### config.mk
export PLATFORM = ihp-sg13g2
export DESIGN_NAME = branch_ras_unit
export DESIGN_NICKNAME = d
export VERILOG_FILES = /design/src/rtl/branch_ras_unit.sv
export SDC_FILE = /design/constraint.sdc
export NUM_CORES = 1
export LEC_CHECK = 0
export CAP_MARGIN = 20
export CORE_MARGIN = 30
export CORE_UTILIZATION = 65
export CTS_CLUSTER_DIAMETER = 60
export DETAILED_ROUTE_END_ITERATION = 10
export DONT_BUFFER_PORTS = 1
export GPL_TIMING_DRIVEN = 0
export PLACE_DENSITY = 0.82
export SLEW_MARGIN = 20
export SYNTH_ARGS = -nofsm -noshare
export SYNTH_HDL_FRONTEND = slang
export SYNTH_SLANG_ARGS = --single-unit
### constraint.sdc
create_clock -name clk_i -period 6.2 [get_ports clk_i]
set_input_delay 1.24 -clock clk_i [delete_from_list [all_inputs] [get_ports clk_i]]
set_output_delay 1.24 -clock clk_i [all_outputs]
set_load 0.05 [all_outputs]
### src/rtl/branch_ras_unit.sv
// branch_ras_unit
//   A registered branch-resolution stage with a circular return-address stack.
//   It checks the condition code against the flags and works out the target,
//   which is either absolute or pc-relative. Calls push a link address onto
//   the stack and returns pop one. Both sides use a valid/ready handshake and
//   the result appears one cycle after a request is accepted.
// Ports
//   clk_i, rst_i                  clock, async active-high reset
//   valid_i / ready_o             request handshake
//   pc_i, cc_i, flags_i, src_i    branch pc, condition code, flags, offset/target
//   abs_i, link_i, ret_i          absolute target, call, return
//   flush_i                       kill output register and same-cycle request
//   clr_err_i                     clear sticky ovf/unf
//   valid_o / ready_i             result handshake
//   dest_addr_o, branch_en_o      resolved target, taken
//   ras_empty_o, ras_full_o       stack occupancy
//   ras_ovf_o, ras_unf_o          sticky overflow / underflow
module branch_ras_unit #(
  parameter int ADDR_W    = 32,
  parameter int FLAG_W    = 6,
  parameter int RAS_DEPTH = 8,
  parameter int PC_INC    = 4
) (
  input  logic              clk_i,
  input  logic              rst_i,
  input  logic              valid_i,
  output logic              ready_o,
  input  logic [ADDR_W-1:0] pc_i,
  input  logic [3:0]        cc_i,
  input  logic [FLAG_W-1:0] flags_i,
  input  logic [ADDR_W-1:0] src_i,
  input  logic              abs_i,
  input  logic              link_i,
  input  logic              ret_i,
  input  logic              flush_i,
  input  logic              clr_err_i,
  output logic              valid_o,
  input  logic              ready_i,
  output logic [ADDR_W-1:0] dest_addr_o,
  output logic              branch_en_o,
  output logic              ras_empty_o,
  output logic              ras_full_o,
  output logic              ras_ovf_o,
  output logic              ras_unf_o
);
  localparam int PTR_W = $clog2(RAS_DEPTH);
  localparam int CNT_W = PTR_W + 1;

  logic [ADDR_W-1:0] ras_mem [RAS_DEPTH];
  logic [PTR_W-1:0]  wr_ptr;   // next push slot; when full this is the oldest entry
  logic [PTR_W-1:0]  top_ptr;
  logic [CNT_W-1:0]  ras_cnt;

  logic              cond, taken, accept, upd;
  logic [ADDR_W-1:0] link_addr, calc_tgt, target;

  // flags_i[0] is never selected when FLAG_W == 6
  logic unused_flags;
  assign unused_flags = ^flags_i[FLAG_W-6:0];

  always_comb begin
    cond = 1'b0;
    case (cc_i[2:0])
      3'd0:    cond = 1'b1;
      3'd1:    cond = flags_i[FLAG_W-1];
      3'd2:    cond = flags_i[FLAG_W-2];
      3'd3:    cond = flags_i[FLAG_W-3];
      3'd4:    cond = flags_i[FLAG_W-4];
      3'd5:    cond = flags_i[FLAG_W-5];
      default: cond = 1'b0;
    endcase
  end

  assign taken       = cond ^ cc_i[3];
  assign ready_o     = !valid_o || ready_i;
  assign accept      = valid_i && ready_o && !flush_i;
  assign upd         = accept && taken;
  assign ras_empty_o = (ras_cnt == '0);
  assign ras_full_o  = (ras_cnt == CNT_W'(RAS_DEPTH));
  assign top_ptr     = wr_ptr - PTR_W'(1);
  assign link_addr   = pc_i + ADDR_W'(PC_INC);
  assign calc_tgt    = abs_i ? src_i : pc_i + src_i;
  // A taken return reads the stack top. When the stack is empty it falls back to src/abs.
  assign target      = (ret_i && taken && !ras_empty_o) ? ras_mem[top_ptr] : calc_tgt;

  // Stack storage. An entry is only read while ras_cnt covers it, so it needs no reset.
  always_ff @(posedge clk_i) begin
    if (upd && link_i) begin
      if (ret_i && !ras_empty_o) ras_mem[top_ptr] <= link_addr;  // replace top
      else                       ras_mem[wr_ptr]  <= link_addr;  // push (wraps over oldest)
    end
  end

  always_ff @(posedge clk_i or posedge rst_i) begin
    if (rst_i) begin
      wr_ptr      <= '0;
      ras_cnt     <= '0;
      ras_ovf_o   <= 1'b0;
      ras_unf_o   <= 1'b0;
      valid_o     <= 1'b0;
      dest_addr_o <= '0;
      branch_en_o <= 1'b0;
    end else begin
      if (upd) begin
        if (link_i && !ret_i) begin
          wr_ptr <= wr_ptr + PTR_W'(1);
          if (!ras_full_o) ras_cnt <= ras_cnt + CNT_W'(1);
        end else if (!link_i && ret_i) begin
          if (!ras_empty_o) begin
            wr_ptr  <= top_ptr;
            ras_cnt <= ras_cnt - CNT_W'(1);
          end
        end else if (link_i && ret_i && ras_empty_o) begin
          wr_ptr  <= wr_ptr + PTR_W'(1);
          ras_cnt <= ras_cnt + CNT_W'(1);
        end
      end

      // A set event in the same cycle takes priority over the clear.
      if (upd && link_i && !ret_i && ras_full_o) ras_ovf_o <= 1'b1;
      else if (clr_err_i)                         ras_ovf_o <= 1'b0;
      if (upd && ret_i && ras_empty_o)            ras_unf_o <= 1'b1;
      else if (clr_err_i)                         ras_unf_o <= 1'b0;

      if (flush_i) begin
        valid_o <= 1'b0;
      end else if (accept) begin
        valid_o     <= 1'b1;
        dest_addr_o <= target;
        branch_en_o <= taken;
      end else if (ready_i) begin
        valid_o <= 1'b0;
      end
    end
  end
endmodule
Yosys cells after proc, flatten, opt, wreduce, memory -nomap -nowiden
Memories as Yosys holds them, arrays and structs flattened.
Index checks and enable logic that the tools add are counted.
- word-level logic and storage cells: 82
- register bits: 43
- memories: 1
- bits in writable memories: 256
- output and inout port bits: 39
- reduce and logical (&&, ||, !) cells: 31
- muxes and demuxes: 27
- $add $sub $neg: 6
- equal/unequal tests: 8
- bitwise logic cells: 2
- memories (name ; depth ; bits a word ; rd ports ; clocked after memory_dff ; wr ports ; RTL line ; RTL):
    ras_mem ; 8 ; 32 ; 1 ; 0 ; 1 ; 49 ; logic [ADDR_W-1:0] ras_mem [RAS_DEPTH];
- operator list (cell ; number):
    2-to-1 mux 32 bit ; 3
    adder 32 x 3 -> 32 bit (second input constant) ; 1
    adder 32 bit ; 1
    OR reduction 32 bit ; 1
    2-to-1 mux 4 bit ; 5
    logical AND 1 bit ; 15
    2-to-1 mux 3 bit ; 5
    2-to-1 mux 1 bit ; 13
    equality test 3 x 2 -> 1 bit (second input constant) ; 2
    equality test 3 bit (second input constant) ; 2
    one-hot mux 1 bit (6 select lines) ; 1
    nonzero test 3 bit ; 2
    logical NOT 1 bit ; 5
    adder 4 x 1 -> 4 bit (second input constant) ; 1
    equality test 4 bit (second input constant) ; 1
    logical NOT 4 bit ; 1
    AND reduction 4 bit ; 1
    nonzero test 2 bit ; 2
    subtractor 4 x 1 -> 4 bit (second input constant) ; 1
    adder 3 x 1 -> 3 bit (second input constant) ; 1
    equality test 3 x 1 -> 1 bit (second input constant) ; 1
    logical NOT 3 bit ; 1
    inequality test 3 bit (second input constant) ; 1
    AND reduction 3 bit ; 1
    6 further kinds ; 6

Longest topological paths before layout
- word-level depth: 10
- gate-level depth with buffers: 16

Worst setup path before layout
No wires, ideal clock.
- kind: input to register
- from: in pc_i[5]
- to: mem ras_mem[3][29]
- data required time: 6.070 ns
- library setup time: 0.130 ns
- setup slack: 2.919 ns
- cell stages on the path: 16
- arrival: 3.151 ns
- cells stage by stage: buf_8 -> and4_1 -> buf_8 -> nand4_1 -> buf_4 -> nor4_2 -> nand4_1 -> nor3_2 -> and4_2 -> and4_2 -> nand4_1 -> inv_2 -> nand3_1 -> xnor2_1 -> buf_4 -> o21ai_1
- word-level cells in the longest chain between the ends: 2
- ends and longest elaborated chain (element ; RTL line ; RTL):
    from (decl) ; 28 ; input logic [ADDR_W-1:0] pc_i,
    adder 32 x 3 -> 32 bit ; 81 ; assign link_addr = pc_i + ADDR_W'(PC_INC);
    2-to-1 mux 32 bit (no source line) ; - ;
    to (decl) ; 49 ;
Every way passes these cells.

Worst setup path after layout
- from: in ready_i
- to: mem ras_mem[0][16]
- word-level cells in the longest chain between the ends: 9
- ends and longest elaborated chain (element ; RTL line ; RTL):
    from (decl) ; 38 ; input logic ready_i,
    logical OR 1 bit (*) ; 75 ; assign ready_o = !valid_o || ready_i;
    logical AND 1 bit (*) (2 in series) ; 76 ; assign accept = valid_i && ready_o && !flush_i;
    logical AND 1 bit (*) ; 77 ; assign upd = accept && taken;
    logical AND 1 bit (*) ; 88 ; if (upd && link_i) begin
    2-to-1 mux 1 bit ; 88 ;
    2-to-1 mux 1 bit (implied by the code) ; 90 ; else ras_mem[wr_ptr] <= link_addr;
    OR reduction 32 bit (no source line) ; - ;
    2-to-1 mux 3 bit (no source line) / 2-to-1 mux 1 bit (equally long branches) ; - ;
Every way passes the cells marked *; elsewhere a longest branch is shown, timed or not.

==> impl_metrics.json <==
{
  "drtIter0Drc": 1093,
  "grt_pass1_wl_mm": 105,
  "drt-metal2-wl_mm": 33.7,
  "place_inst": 2075,
  "seq_area_frac_synth_pct": 49.7,
  "p_per_area_nw_per_um2": 223,
  "irDropWorstVdd_mv": 3.54,
  "slew_violations": 0,
  "ctsHoldBuffers": 0,
  "crit_path_end_kind": "flop",
  "synthMuxAreaShare_pct": 9.81,
  "cp.arrival_ps": 3740,
  "vias_per_cell": 6.53,
  "cts_buffers": 49,
  "grt_usage_pct": 12.5,
  "core_um2": 45000,
  "synth_comb_area_leader": "simple AND/OR/NAND/NOR gates",
  "r2r-start": "ras_cnt[0]",
  "cts_tree": "built",
  "hold_depth": 2,
  "avgRoutedWirePerCell_um": 33.7,
  "fp.dieArea_um2": 74500,
  "die_h_um": 273,
  "initial_core_util_pct": 65.5,
  "finalPower_mw": 7.63,
  "fin_area_um2": 34200,
  "taps": 0,
  "rows": 56,
  "tns_ps": 0,
  "final_cell_mix": "dfrbpq_1, nand2_1, buf_1, tiehi, o21ai_1",
  "cts.htree.levels": 3,
  "min_from": "ras_mem[5][7]",
  "grt-ovfl-total": 0,
  "finalSetupViolCount": 0,
  "slew_headroom_pct": 77.8,
  "grt_start_max_net_pins": 11,
  "grt_pass1_vias": 13600,
  "grt_setup_unrepaired": "no",
  "critPathRequiredTime_ps": 6380,
  "synth-compound-area-share_pct": 12.2,
  "synth-xor-area-share_pct": 5.02,
  "drc": 0,
  "antenna_found_initial": 0,
  "vias": 13900,
  "cap_violations": 0,
  "top_layer_used": "Metal5",
  "wl_metal4_mm": 5.64,
  "gp_congestion": 0.560,
  "critPathKind": "input port to flop",
  "path_clk_slew_ps": 30,
  "num_antenna_cells": 0,
  "synth_area_um2": 29500,
  "yosys.area_share.simple_pct": 16.8,
  "cts_root_buf": "buf_8",
  "cts.sinks": 299,
  "drt-pass1-iter-count": 5,
  "drv_fanout": 0,
  "dp_hpwl_mm": 56.2,
  "final.fill_count": 1793,
  "die_x_um": 273,
  "fin_crit_sh_pct": 57.4,
  "io_pins": 122,
  "fin_worst_skew_ps": 11.1,
  "ys_types": 38,
  "status": "finished, final reports clean",
  "reg2reg_slack_ps": 3200,
  "r2r-end": "ras_mem[0][16]",
  "layout-drive-gt1-share_pct": 5.35,
  "synth_cells": 1718,
  "layout.cells.non_filler": 2132,
  "clk_path_buf_depth": 3,
  "hp-class": "flop to flop",
  "final_common_cell": "dfrbpq_1",
  "worst_pin_slew_ps": 557,
  "total_leakage_power_nw": 910,
  "synth_seq_cells": 299,
  "final_nets": 2210,
  "fmaxAchievable_mhz": 281,
  "min_to": "ras_mem[5][7]",
  "ant_nets": 0,
  "areaGrowthSynthToFinish_pct": 16.2,
  "finalWirelength_mm": 71.8,
  "synth.avg_cell_area_um2": 17.2,
  "worst_setup_path_start_kind": "input port",
  "final_core_util_pct": 76.1,
  "worst_r2r_path_depth": 14,
  "hold_viol": 0,
  "insertion_delay_ps": 310,
  "ctsResizeCount": 0,
  "placed_area_um2": 32100,
  "io_buffer_count": 0,
  "final.min_clock_period_ps": 3560,
  "cts_setup_buffers": 0,
  "cp_max_fo": 8,
  "synth_warnings": 1,
  "wl_metal3_mm": 32.3
}
synthesized netlist by cell type, drive strengths merged:
master	instances	area [um2]
a21o	9	114
a21oi	151	1380
a221oi	8	116
a22oi	12	130
and2	20	181
and3	7	88.9
and4	6	90.7
buf	204	1730
dfrbpq	299	14600
inv	30	167
mux2	25	454
mux4	64	2440
nand2	262	1900
nand2b	14	127
nand3	44	399
nand3b	13	165
nand4	10	109
nor2	172	1250
nor2b	13	118
nor3	22	229
nor4	9	109
o21ai	204	1850
or2	8	72.6
or3	7	88.9
or4	2	29.0
tiehi	1	7.26
xnor2	64	929
xor2	38	552
cell families after synthesis:
group | count (synthesis)
simple gates | 609
buf+inv | 234
xor+xnor | 102
flops | 299
compound gates | 384
other cells | 1
mux | 89
state kept, by name, indices dropped and copies added, names as in the netlist:
signal,count
branch_en_o,1
dest_addr_o,32
ras_cnt,4
ras_mem,256
ras_ovf_o,1
ras_unf_o,1
valid_o,1
wr_ptr,3
area by class of cell:
cell class,count,area (um2),area share [%]
Timing Repair Buffer,103,748,2.18
Buffer,204,1730,5.04
Sequential cell,299,14600,42.8
Inverter,30,167,0.488
Multi-Input combinational cell,1184,12900,37.8
Clock inverter,3,23.6,0.0689
Tie cell,256,1860,5.43
Clock buffer,53,2140,6.26
critical path, stage by stage:
cell and delay, ps:
nand2b_1 240, nand2_1 90, buf_1 190, nor2_1 350
nand2_1 210, nor3_1 280, nor2b_1 190, buf_2 120
buf_1 250, buf_1 180, buf_1 220, nor2_1 80
a21oi_1 80
worst max-delay path by stage:
stage	from	end	slack [ps]	depth (start not counted)
after CTS	ready_i	ras_mem[2][18]	2720	14
after global placement	src_i[2]	dest_addr_o[31]	2560	16
after floorplan	pc_i[5]	ras_mem[3][29]	2920	16
after detailed placement	ready_i	ras_mem[2][18]	2370	14
final	ready_i	ras_mem[0][16]	2640	13
after global routing	ready_i	ras_mem[2][15]	2530	14
layer usage:
metal / global-route usage [%] / vias up
Metal5: 0.0747 / -
Metal2: 30.3 / 6507
Metal4: 1.08 / 16
Metal1: - / 6709
Metal3: 19.8 / 696
through the flow:
stage	hold slack (ps)	setup slack [ps]
floorplan	262	2920
global placement	271	2560
detailed placement	278	2370
CTS	283	2720
global route	297	2530
finish	282	2640
power breakdown:
part | total (mW) | internal (mW) | switching [mW]
sequential | 4.02 | 3.64 | 0.376
clock | 1.69 | 1.10 | 0.583
combinational | 1.93 | 0.906 | 1.02
Note: power is estimated with default switching activity, not from simulation.
